**src/rtl/shift_reg_sequencer.sv**
```systemverilog
// shift_reg_sequencer
//   Command-driven controller for an 8-bit universal shift register. It takes
//   one command at a time and runs a load, an N-step shift or an 8-bit serial
//   capture on the shifter. The resulting byte comes back on a valid/ready
//   response channel.
//
//   Optional feature macro: SRSEQ_ROTATE_EN. When it is defined, the
//   cmd_rotate port exists and shift steps can feed back the outgoing bit,
//   which turns the shift into a rotate.
//
// Ports
//   clk, reset          : rising-edge clock, asynchronous active-high reset
//   cmd_valid/cmd_ready : command handshake (ready only in IDLE)
//   cmd_op              : 00 shr, 01 shl, 10 serial capture, 11 load only
//   cmd_count           : shift steps (0 = load only, 9..15 clamp to 8)
//   cmd_data            : initial byte loaded before shifting
//   cmd_serial          : serial bit source
//   cmd_rotate          : rotate instead of shift (SRSEQ_ROTATE_EN only)
//   rsp_valid/rsp_ready : response handshake
//   rsp_data            : registered result byte
//   busy                : high in every state except IDLE
//   sr_select, sr_serial_in, sr_parallel_in : drive of the shifter
//   sr_parallel_output  : shifter output

module shift_reg_sequencer (
   input  logic       clk,
   input  logic       reset,
   input  logic       cmd_valid,
   output logic       cmd_ready,
   input  logic [1:0] cmd_op,
   input  logic [3:0] cmd_count,
   input  logic [7:0] cmd_data,
   input  logic [7:0] cmd_serial,
`ifdef SRSEQ_ROTATE_EN
   input  logic       cmd_rotate,
`endif
   output logic       rsp_valid,
   input  logic       rsp_ready,
   output logic [7:0] rsp_data,
   output logic       busy,
   output logic [1:0] sr_select,
   output logic       sr_serial_in,
   output logic [7:0] sr_parallel_in,
   input  logic [7:0] sr_parallel_output
);

   localparam int unsigned DATA_W = 8;
   localparam int unsigned CNT_W  = 4;
   localparam int unsigned OP_W   = 2;

   localparam logic [OP_W-1:0]  SEL_SHR  = 2'b00;
   localparam logic [OP_W-1:0]  SEL_CAP  = 2'b10;
   localparam logic [OP_W-1:0]  SEL_LOAD = 2'b11;
   localparam logic [CNT_W-1:0] MAX_CNT  = 4'd8;

   typedef enum logic [2:0] {
      IDLE   = 3'd0,
      LOAD   = 3'd1,
      SHIFT  = 3'd2,
      CAP    = 3'd3,
      FLUSH  = 3'd4,
      SAMPLE = 3'd5,
      RESP   = 3'd6
   } state_t;

   state_t            state;
   logic [OP_W-1:0]   op_q;
   logic [CNT_W-1:0]  lim_q;     // clamped shift count
   logic [DATA_W-1:0] data_q;
   logic [DATA_W-1:0] serial_q;
   logic [CNT_W-1:0]  step;
`ifdef SRSEQ_ROTATE_EN
   logic              rot_q;
`endif

   // Sequencer state, latched command and response register
   always_ff @(posedge clk or posedge reset) begin
      if (reset) begin
         state    <= IDLE;
         op_q     <= '0;
         lim_q    <= '0;
         data_q   <= '0;
         serial_q <= '0;
         step     <= '0;
         rsp_data <= '0;
`ifdef SRSEQ_ROTATE_EN
         rot_q    <= 1'b0;
`endif
      end else begin
         case (state)
            IDLE: begin
               if (cmd_valid) begin
                  op_q     <= cmd_op;
                  lim_q    <= (cmd_count > MAX_CNT) ? MAX_CNT : cmd_count;
                  data_q   <= cmd_data;
                  serial_q <= cmd_serial;
                  step     <= '0;
`ifdef SRSEQ_ROTATE_EN
                  rot_q    <= cmd_rotate;
`endif
                  state    <= (cmd_op == SEL_CAP) ? CAP : LOAD;
               end
            end
            LOAD: begin
               step  <= '0;
               // op 11 has op_q[1] set; op 10 never reaches LOAD
               state <= (!op_q[1] && (lim_q != '0)) ? SHIFT : SAMPLE;
            end
            SHIFT: begin
               step <= step + 4'd1;
               if (step == CNT_W'(lim_q - 4'd1)) state <= SAMPLE;
            end
            CAP: begin
               step <= step + 4'd1;
               if (step == 4'd7) state <= FLUSH;
            end
            FLUSH: begin
               state <= SAMPLE;
            end
            SAMPLE: begin
               rsp_data <= sr_parallel_output;
               state    <= RESP;
            end
            RESP: begin
               if (rsp_ready) state <= IDLE;
            end
            default: begin
               state <= IDLE;
            end
         endcase
      end
   end

   // Status outputs decoded straight from the state register
   assign cmd_ready = (state == IDLE);
   assign busy      = (state != IDLE);
   assign rsp_valid = (state == RESP);

   // Shifter drive for the current state; hold drive is the default
   always_comb begin
      sr_select      = SEL_LOAD;
      sr_parallel_in = sr_parallel_output;
      sr_serial_in   = 1'b0;
      case (state)
         LOAD: begin
            sr_parallel_in = data_q;
         end
         SHIFT: begin
            sr_select    = op_q;
            sr_serial_in = serial_q[step[2:0]];
`ifdef SRSEQ_ROTATE_EN
            // Feed the outgoing bit back in to rotate
            if (rot_q)
               sr_serial_in = (op_q == SEL_SHR) ? sr_parallel_output[0]
                                                : sr_parallel_output[DATA_W-1];
`endif
         end
         CAP: begin
            sr_select    = SEL_CAP;
            sr_serial_in = serial_q[3'd7 - step[2:0]];   // MSB first
         end
         FLUSH: begin
            // One extra serial-mode cycle moves the captured byte to the output
            sr_select = SEL_CAP;
         end
         default: ;
      endcase
   end

endmodule

```
**config.mk**
```make
export PLATFORM = asap7
export DESIGN_NAME = shift_reg_sequencer
export DESIGN_NICKNAME = d
export VERILOG_FILES = /design/src/rtl/shift_reg_sequencer.sv
export SDC_FILE = /design/constraint.sdc
export NUM_CORES = 1
export LEC_CHECK = 0
export BUFFER_PORTS_ARGS = -buffer_cell BUFx4_ASAP7_75t_R
export CAP_MARGIN = 20
export CORE_MARGIN = 1.5
export CORE_UTILIZATION = 25
export CORNER = TC
export DETAILED_ROUTE_END_ITERATION = 7
export PLACE_DENSITY = 0.46
export SYNTH_ARGS = -nofsm -noshare
export SYNTH_HDL_FRONTEND = slang
export SYNTH_SLANG_ARGS = --single-unit
```
**constraint.sdc**
```tcl
# times in ps, capacitances in fF
create_clock -name clk -period 560 [get_ports clk]
set_input_delay 168 -clock clk [delete_from_list [all_inputs] [get_ports clk]]
set_output_delay 168 -clock clk [all_outputs]
set_load 1 [all_outputs]
```
==> flow_metrics.py, run 1 <==
metrics = {
    "timing": {
        "setup_viol": 0,
        "max_slew_margin_pct": 56.45,
        "fin_skew_ps": 3.680,
        "hold_viol_final": 0,
        "worst_pin_slew_ps": 139.4,
        "report.final.slew_viol_count": 0,
        "finalCritPeriodShare_pct": 91.75,
        "setup_tns_ps": 0,
        "rsz0062_at_grt": "no",
        "max_freq_mhz": 1946,
        "post-route-min-period_ps": 513.8,
    },
    "power_and_ir_drop": {
        "p_switching_mw": 0.1705,
        "swShare_pct": 35.63,
        "p_per_area_nw_per_um2": 11580,
        "clockPowerShare_pct": 12.4,
        "seqPwrFrac_pct": 36.0,
        "leakagePower_nw": 29.85,
        "p_comb_share_pct": 51.6,
        "p_int_mw": 0.3079,
        "worst_ir_drop_vdd_uv": 3050,
    },
    "run": {
        "drv_cap": 0,
    },
    "critical_path": {
        "criticalPathCategory": "register to output pin",
        "cp.required_ps": 392,
        "slowest_delay_ps": 107,
        "reg2reg_from": "step[1]$_DFFE_PP0P_",
        "startpoint": "step[0]$_DFFE_PP0P_",
        "worstPathCellList": "INVx1 > OA211x2 > OR3x1 > AO33x2 > BUFx4",
        "rrSetupSlack_ps": 266,
        "worst_setup_path_end_kind": "output pin",
        "worstPathArrival_ps": 346,
        "crit_path_start_kind": "register",
        "path_max_fanout": 15,
        "cpMaxStageDelayCell": "DFFASRHQNx1",
    },
    "synthesis": {
        "ys_seq_area_share_pct": 44.35,
        "ys_top_cells_by_area": "DFFASRHQNx1 44%, NAND2x1 10%, OA21x2 9.7%",
        "synth_comb_area_leader": "simple AND/OR/NAND/NOR gates",
        "yosys.area_share.simple_pct": 24.44,
        "synth_adder_area_share_pct": 0,
        "synth_xor_area_share_pct": 1.568,
        "syn-cell-area_sq_um": 31.62,
        "synth_top_cell_area_share_pct": 44.35,
        "post_synth.cell_area_avg_sq_um": 0.1318,
        "syn_inst": 240,
        "ys_warn_count": 1,
        "synth-compound-area-share_pct": 21.48,
        "synthDistinctLibCells": 27,
        "synth_seq_cells": 37,
        "synth_top_area_cell": "DFFASRHQNx1",
    },
    "floorplan": {
        "rows": 41,
        "core-area_sq_um": 124.3,
        "die_w_um": 14.25,
        "ioPinCount": 56,
        "start_util_pct": 25.43,
        "die_y_um": 14.25,
        "dieArea_sq_um": 203.0,
    },
    "route": {
        "drc": 0,
        "wl_um": 703,
        "wl_m3_um": 312,
        "postRouteAntennaNets": 0,
        "vias_per_cell": 5.645,
        "drt-m2-wl_um": 293,
        "m4_length_um": 45,
        "num_vias": 2309,
        "wire_per_inst_um": 1.719,
        "drt_iter0_drc": 32,
        "dr.pass1.iters": 3,
    },
    "cts": {
        "cts_hold_buf": 0,
        "post-cts-setup-buffer-count": 0,
        "cts-resized-gates": 0,
        "clockBufferDepth": 2,
        "h-tree-depth": 2,
        "clkLatencyLatePin_ps": 56,
        "cts_tree": "built",
        "cts_made_buffers": 5,
        "clk_pin_slew_ps": 24,
        "cts_sinks": 37,
        "ctsRootBufferMaster": "BUFx4",
    },
    "grt": {
        "grt_pass1_wl_mm": 1.097,
        "grt_pass1_vias": 2214,
        "grt_max_degree": 38,
        "grt.total_usage_pct": 4.323,
        "grt_overflow_total": 0,
    },
    "layout": {
        "syn_to_final_growth_pct": 30.57,
        "final_cell_mix": "60 x BUFx4, 37 x NAND2x1, 37 x DFFASRHQNx1, 37 x TIEHIx1",
        "nNetsFinal": 360,
        "final_common_cell": "BUFx4",
        "fin_area_sq_um": 41.29,
        "drive_gt1_share_pct": 38.84,
        "antennaDiodeCount": 0,
        "nFillCells": 655,
        "multi_input_area_sq_um": 15.02,
        "ff_latch_area_sq_um": 14.03,
    },
    "placement": {
        "dp_hpwl_um": 536,
        "gp_congestion": 0.5274,
        "placed_area_sq_um": 40.30,
        "portBuffers": 55,
    },
    "worst_hold_path": {
        "min_path_type": "register to register",
        "min_from": "rsp_data[4]$_DFFE_PP0P_",
    },
    "status": {
        "status": "finished clean",
    },
}
[critical path, delay by kind of cell (launching register included)]
kind	cells	cell delay (ps)
DFF	1	107
and+or+nand+nor	1	29
AOI/OAI and AO/OA	2	89
buffers and inverters	2	65
[stage by stage]
| stage | hold WS (ps) | power [mW] | util, % | setup WS (ps) | instances |
|---|---|---|---|---|---|
| after floorplan | 68.13 | 0.3710 | - | 167.1 | 276 |
| after global placement | 70.21 | 0.4245 | 32.41 | 110.8 | 401 |
| after detailed placement | 69.98 | 0.4247 | 32.41 | 106.9 | 401 |
| after CTS | 69.54 | 0.4841 | 33.21 | 42.78 | 409 |
| after global routing | 72.20 | 0.5002 | 33.21 | 32.26 | 409 |
| final | 70.28 | 0.4783 | 33.21 | 46.22 | 409 |
[routing by layer]
metal / up-vias / GRT usage, %
M7: - / 0
M6: 0 / 0
M5: 2 / 2.386
M4: 43 / 1.469
M3: 105 / 7.943
M2: 1242 / 9.584
M1: 917 / -
[area by class of cell]
type	instances	area share (%)
flip-flops and latches	37	33.97
tie cells	37	3.919
well taps	82	5.791
inverters	31	3.319
multi-input cells	156	36.37
repair buffers	58	14.23
clock buffers	8	2.401
[cells in the mapped netlist, drive strengths merged]
library cell  instances
OAI22                 1
OA21                 30
OAI21                 1
XNOR2                 2
NOR2                 11
TIEHI                 1
AND2                  4
OR5                   1
AO32                  1
BUF                  15
AO33                  1
DFFASRHQN            37
NAND2                37
OR2                  10
XOR2                  1
OR4                   2
AO21                 21
OA211                10
AOI211                1
OR3                   9
AND3                 13
INV                  31
[kinds of logic (layout without fill, tap and decap cells)]
| family | Yosys count | after routing |
|---|---|---|
| simple gates | 87 | 87 |
| other cells | 1 | 37 |
| buf+inv | 46 | 97 |
| compound gates | 66 | 66 |
| flops | 37 | 37 |
| xor+xnor | 3 | 3 |
[final timing paths]
path | to | cells past startpoint
worst min-delay path | rsp_data[4]$_DFFE_PP0P_ | 2
worst max-delay path | sr_serial_in | 5
min in group asynchronous | rsp_data[3]$_DFFE_PP0P_ | 3
max in group asynchronous | serial_q[6]$_DFFE_PP0P_ | 3
worst max register to register | state[1]$_DFFE_PP0P_ | 6
worst min register to register | rsp_data[4]$_DFFE_PP0P_ | 2
[state kept, by name (all words and copies together) (netlist names)]
| signal | cells |
|---|---|
| serial_q | 8 |
| rsp_data | 8 |
| step | 4 |
| state | 3 |
| lim_q | 4 |
| data_q | 8 |
| op_q | 2 |
[power by group through the flow]
stage | registers [mW] | logic, mW | clock network [mW]
floorplan | 0.161 | 0.210 | 0
global placement | 0.175 | 0.249 | 0
detailed placement | 0.175 | 0.249 | 0
CTS | 0.173 | 0.250 | 0.0610
global route | 0.176 | 0.261 | 0.0631
finish | 0.172 | 0.247 | 0.0592
Note: power is estimated with default switching activity, not from simulation.
==> run 2: changes to the inputs <==
--- a/config.mk
+++ b/config.mk
@@ -5,6 +5,7 @@
 export SDC_FILE = /design/constraint.sdc
 export NUM_CORES = 1
 export LEC_CHECK = 0
+export ABC_AREA = 1
 export BUFFER_PORTS_ARGS = -buffer_cell BUFx4_ASAP7_75t_R
 export CAP_MARGIN = 20
 export CORE_MARGIN = 1.5
==> flow_metrics.py, run 2 <==
metrics = {
    "status": {
        "status": "finished clean",
    },
    "synthesis": {
        "synth_seq_cells": 37,
        "synthDistinctLibCells": 30,
        "synth_top_cell_area_share_pct": 41.68,
        "syn-cell-area_sq_um": 33.65,
        "syn_inst": 249,
        "ys_top_cells_by_area": "DFFASRHQNx1 42%, NOR2x1 9.1%, AO21x1 8.3%",
        "ys_seq_area_share_pct": 41.68,
        "synth_common_cells": "39 x INVx1, 37 x DFFASRHQNx1, 35 x NOR2x1",
        "ys_async_sr_fraction_pct": 100.0,
        "ys_warn_count": 1,
        "post_synth.cell_area_avg_sq_um": 0.1351,
        "synth_ff_type": "DFFASRHQNx1",
        "synth_top_area_cell": "DFFASRHQNx1",
        "yosysMostFrequentCell": "INVx1",
    },
    "floorplan": {
        "die_w_um": 14.60,
        "start_util_pct": 25.68,
        "dieArea_sq_um": 213.2,
        "rows": 42,
        "die_y_um": 14.60,
        "core-area_sq_um": 131.0,
        "ioPinCount": 56,
    },
    "layout": {
        "antennaDiodeCount": 0,
        "nNetsFinal": 372,
        "syn_to_final_growth_pct": 26.78,
        "final_common_cell": "BUFx4",
        "final_cell_mix": "60 x BUFx4, 39 x INVx1, 37 x DFFASRHQNx1, 37 x TIEHIx1, 35 x NOR2x1",
        "top_regs": "data_q x8, rsp_data x8, serial_q x8",
        "drive_gt1_share_pct": 34.62,
    },
    "critical_path": {
        "worstPathArrival_ps": 312,
        "slowest_delay_ps": 89,
        "worstPathCellList": "NAND2x2 > NOR2x1 > INVx2 > NOR2x1 > AO21x1 > BUFx4",
        "cpMaxStageDelayCell": "DFFASRHQNx1",
        "crit_top_cell": "NOR2x1",
        "criticalPathCategory": "register to output pin",
        "crit_path_start_kind": "register",
        "cp.required_ps": 392,
        "path_max_fanout": 17,
        "worst_setup_path_end_kind": "output pin",
    },
    "cts": {
        "clk_pin_slew_ps": 21,
        "cts-resized-gates": 0,
        "h-tree-depth": 2,
        "cts_tree": "built",
        "clkLatencyLatePin_ps": 55,
        "cts_hold_buf": 0,
        "cts_sinks": 37,
        "ctsRootBufferMaster": "BUFx4",
        "cts_made_buffers": 5,
        "clockBufferDepth": 2,
        "post-cts-setup-buffer-count": 0,
    },
    "power_and_ir_drop": {
        "p_comb_share_pct": 58.8,
        "swShare_pct": 39.96,
        "p_per_area_nw_per_um2": 12020,
        "worst_ir_drop_vdd_uv": 2392,
        "seqPwrFrac_pct": 31.8,
        "p_switching_mw": 0.2050,
        "clockPowerShare_pct": 9.4,
        "leakagePower_nw": 29.32,
        "p_int_mw": 0.3080,
    },
    "route": {
        "postRouteAntennaNets": 0,
        "vias_per_cell": 5.491,
        "drt_iter0_drc": 67,
        "drc": 0,
        "num_vias": 2317,
        "dr.pass1.iters": 2,
        "wire_per_inst_um": 1.642,
        "wl_um": 693,
    },
    "grt": {
        "grt_pass1_vias": 2259,
        "grt_overflow_total": 0,
        "grt_max_degree": 38,
        "grt.total_usage_pct": 4.121,
        "grt_pass1_wl_mm": 1.113,
    },
    "placement": {
        "gp_congestion": 0.5312,
        "portBuffers": 55,
        "dp_hpwl_um": 563.6,
        "pre_cts_slack_ps": 141.1,
    },
    "timing": {
        "setup_viol": 0,
        "post-route-min-period_ps": 480.0,
        "max_freq_mhz": 2083,
        "fin_skew_ps": 3.182,
        "finalCritPeriodShare_pct": 85.72,
        "rsz0062_at_grt": "no",
        "max_slew_margin_pct": 62.88,
        "fin_ws_ps": 79.96,
        "setup_tns_ps": 0,
        "hold_viol_final": 0,
        "report.final.slew_viol_count": 0,
        "worst_pin_slew_ps": 118.8,
    },
    "worst_hold_path": {
        "min_path_type": "register to register",
    },
    "run": {
        "drv_cap": 0,
    },
}
[run 2: cell count changes in the layout (fill, tap and decap cells not counted), sizes merged, moves of 4 or more]
cell,change
OA211,-10
INV,+12
OA21,-8
OR3,-9
AOI21,+7
NOR2,+27
NAND2,-27
AO22,+4
OAI21,+7
AO21,+19
OR2,-9
[run 2: cell type report]
class,count,area [sq um]
tap,84,2.449
clock buffer,7,0.7582
timing repair buffer,57,5.788
multi-input combinational,157,15.99
fill,675,88.38
inverter,43,2.027
tie,37,1.618
sequential,37,14.03
[run 2: power by group through the flow]
stage	clock, mW	combinational (mW)	sequential (mW)
finish	0.0480	0.302	0.163
global route	0.0516	0.319	0.166
CTS	0.0499	0.305	0.164
detailed placement	0	0.305	0.166
global placement	0	0.304	0.166
floorplan	0	0.261	0.159
[run 2: critical path: cells and delay by family, from the launching register on]
family | cells | cell delay [ps]
flip-flops | 1 | 89
AND/OR/NAND/NOR | 3 | 73
buffers and inverters | 2 | 68
AO/OA/AOI/OAI | 1 | 24
[run 2: path summary, 6_finish.rpt]
kind                                       from                    end  slack [ps]  cells after the start
min                        lim_q[3]$_DFFE_PP0P_   lim_q[3]$_DFFE_PP0P_          58                      1
max                        state[1]$_DFFE_PP0P_      sr_parallel_in[2]          80                      6
max in group asynchronous                 reset   state[1]$_DFFE_PP0P_         373                      3
max reg2reg                state[0]$_DFFE_PP0P_   lim_q[0]$_DFFE_PP0P_         274                      6
min in group asynchronous                 reset  data_q[7]$_DFFE_PP0P_         155                      3
min reg2reg                lim_q[3]$_DFFE_PP0P_   lim_q[3]$_DFFE_PP0P_          58                      1
[run 2: cell families after synthesis]
| logic type | after synthesis | synth area share, % |
|---|---|---|
| AO/OA/AOI/OAI | 82 | 24.83 |
| XOR/XNOR | 5 | 2.383 |
| buffers and inverters | 54 | 10.66 |
| flip-flops | 37 | 41.68 |
| other | 1 | 0.1300 |
| AND/OR/NAND/NOR | 70 | 20.32 |
[run 2: metal layers]
metal	global-route usage (%)	wire [um]	vias up
M1	-	-	935
M2	8.950	292	1254
M3	7.653	309	84
M4	1.228	36	44
M5	2.433	55	0
M6	0	0	0
M7	0	0	-
[run 2: metrics by stage]
stage	cell area, sq um	util (%)	hold WS, ps	instances	power, mW
2_1_floorplan	35.23	-	56.12	285	0.4202
4_1_cts	42.66	32.55	58.79	422	0.5190
5_1_grt	42.66	32.55	59.69	422	0.5371
3_3_place_gp	41.90	31.98	58.08	415	0.4700
6_report	42.66	32.55	57.79	422	0.5130
3_5_place_dp	41.90	31.98	59.26	415	0.4707
==> run 3: changes to the inputs <==
--- a/config.mk
+++ b/config.mk
@@ -5,14 +5,13 @@
 export SDC_FILE = /design/constraint.sdc
 export NUM_CORES = 1
 export LEC_CHECK = 0
-export ABC_AREA = 1
 export BUFFER_PORTS_ARGS = -buffer_cell BUFx4_ASAP7_75t_R
 export CAP_MARGIN = 20
 export CORE_MARGIN = 1.5
-export CORE_UTILIZATION = 25
+export CORE_UTILIZATION = 59
 export CORNER = TC
 export DETAILED_ROUTE_END_ITERATION = 7
-export PLACE_DENSITY = 0.46
+export PLACE_DENSITY = 0.88
 export SYNTH_ARGS = -nofsm -noshare
 export SYNTH_HDL_FRONTEND = slang
 export SYNTH_SLANG_ARGS = --single-unit
==> flow_metrics.py, run 3 (synthesis gave the netlist of run 1 again) <==
metrics = {
    "status": {
        "status": "finished clean",
    },
    "cts": {
        "cts_tree": "built",
        "cts_hold_buf": 0,
        "clk_pin_slew_ps": 38,
        "post-cts-setup-buffer-count": 0,
        "cts_sinks": 37,
        "cts_made_buffers": 5,
        "cts-resized-gates": 0,
        "ctsRootBufferMaster": "BUFx2",
        "clkLatencyLatePin_ps": 53,
        "h-tree-depth": 2,
        "clockBufferDepth": 2,
    },
    "critical_path": {
        "worst_setup_path_end_kind": "output pin",
        "criticalPathCategory": "register to output pin",
        "slowest_delay_ps": 110,
        "cp.required_ps": 392,
        "reg2reg_depth": 5,
        "crit_path_start_kind": "register",
        "worstPathCellList": "INVx1 > OA211x2 > OR3x1 > AO33x2 > BUFx4",
        "cpMaxStageDelayCell": "DFFASRHQNx1",
        "worstPathArrival_ps": 351,
        "path_max_fanout": 15,
    },
    "layout": {
        "top_regs": "data_q x8, rsp_data x8, serial_q x8",
        "syn_to_final_growth_pct": 26.60,
        "ff_latch_area_sq_um": 14.03,
        "nFillCells": 277,
        "antennaDiodeCount": 0,
        "final_cell_mix": "55 x BUFx4, 37 x NAND2x1, 37 x DFFASRHQNx1, 37 x TIEHIx1",
        "multi_input_area_sq_um": 15.02,
        "final_common_cell": "BUFx4",
        "drive_gt1_share_pct": 38.65,
        "nNetsFinal": 359,
    },
    "placement": {
        "gp_congestion": 0.5538,
        "portBuffers": 55,
        "dp_hpwl_um": 489.4,
        "pre_cts_slack_ps": 110.5,
    },
    "route": {
        "wl_m3_um": 297,
        "wl_um": 640,
        "postRouteAntennaNets": 0,
        "m4_length_um": 70,
        "drt-m2-wl_um": 238,
        "drc": 0,
        "num_vias": 2409,
        "vias_per_cell": 6.373,
        "wire_per_inst_um": 1.693,
        "drt_iter0_drc": 55,
        "dr.pass1.iters": 4,
    },
    "power_and_ir_drop": {
        "p_comb_share_pct": 52.3,
        "leakagePower_nw": 29.23,
        "seqPwrFrac_pct": 38.1,
        "worst_ir_drop_vdd_uv": 2769,
        "swShare_pct": 37.42,
        "p_per_area_nw_per_um2": 11580,
        "p_int_mw": 0.2900,
        "clockPowerShare_pct": 9.6,
        "p_switching_mw": 0.1735,
    },
    "timing": {
        "worst_pin_slew_ps": 190.2,
        "finalCritPeriodShare_pct": 92.68,
        "hold_viol_final": 0,
        "rsz0062_at_grt": "no",
        "setup_viol": 0,
        "max_slew_margin_pct": 40.56,
        "report.final.slew_viol_count": 0,
        "setup_tns_ps": 0,
        "fin_ws_ps": 41.01,
        "max_freq_mhz": 1927,
        "fin_skew_ps": 4.223,
        "post-route-min-period_ps": 519.0,
    },
    "floorplan": {
        "start_util_pct": 61.79,
        "ioPinCount": 56,
        "rows": 26,
        "die_w_um": 10.32,
        "die_y_um": 10.32,
        "dieArea_sq_um": 106.5,
        "core-area_sq_um": 51.18,
    },
    "grt": {
        "grt_pass1_vias": 2195,
        "grt_overflow_total": 0,
        "grt.total_usage_pct": 7.301,
        "grt_pass1_wl_mm": 1.026,
        "grt_max_degree": 24,
    },
    "worst_hold_path": {
        "min_path_type": "register to register",
        "hold_depth": 2,
    },
    "run": {
        "drv_cap": 0,
    },
}
[run 3: worst paths after layout]
kind / startpoint / endpoint / slack [ps]
setup reg to reg: state[2]$_DFFE_PP0P_ / data_q[1]$_DFFE_PP0P_ / 247
hold / removal: rsp_data[2]$_DFFE_PP0P_ / rsp_data[2]$_DFFE_PP0P_ / 68
min in group asynchronous: reset / serial_q[1]$_DFFE_PP0P_ / 164
max in group asynchronous: reset / lim_q[1]$_DFFE_PP0P_ / 293
setup / recovery: step[0]$_DFFE_PP0P_ / sr_serial_in / 41
hold reg to reg: rsp_data[2]$_DFFE_PP0P_ / rsp_data[2]$_DFFE_PP0P_ / 68
[run 3: metal layers]
layer  track usage (%)  share of wire [%]  vias up
M5               2.846                5.2        0
M4               2.716                 11       40
M6                   0                  0        0
M2               16.80                 37     1268
M7                   0                  0        -
M1                   -                  -      915
M3               13.39                 46      186
[run 3: area by class of cell]
class                           instances  share of cell area [%]
Tap cell                               52                   3.787
Timing Repair Buffer                   57                   14.46
Tie cell                               37                   4.042
Sequential cell                        37                   35.03
Clock buffer                            6                   1.347
Multi-Input combinational cell        156                   37.51
Inverter                               31                   3.423
Clock inverter                          2                  0.4006
[run 3: power groups by stage]
stage	clock [mW]	combinational, mW	sequential [mW]
floorplan	0	0.210	0.161
global route	0.0462	0.255	0.179
finish	0.0445	0.243	0.176
global placement	0	0.240	0.178
CTS	0.0445	0.243	0.176
detailed placement	0	0.242	0.179
[run 3: stage by stage]
step	power, mW	hold WS, ps	std cells	util (%)	cell area [sq um]
2_1_floorplan	0.3710	68.13	276	-	33.20
3_3_place_gp	0.4176	70.31	370	76.87	39.34
5_1_grt	0.4800	70.11	378	78.23	40.04
3_5_place_dp	0.4207	70.56	370	76.87	39.34
6_report	0.4636	68.13	378	78.23	40.04
4_1_cts	0.4632	68.13	378	78.23	40.04
[run 3: critical path: cells and delay by family (launching register included)]
family	cells	cell delay (ps)
AOI/OAI and AO/OA	2	90
buffers and inverters	2	68
DFF	1	110
and+or+nand+nor	1	29
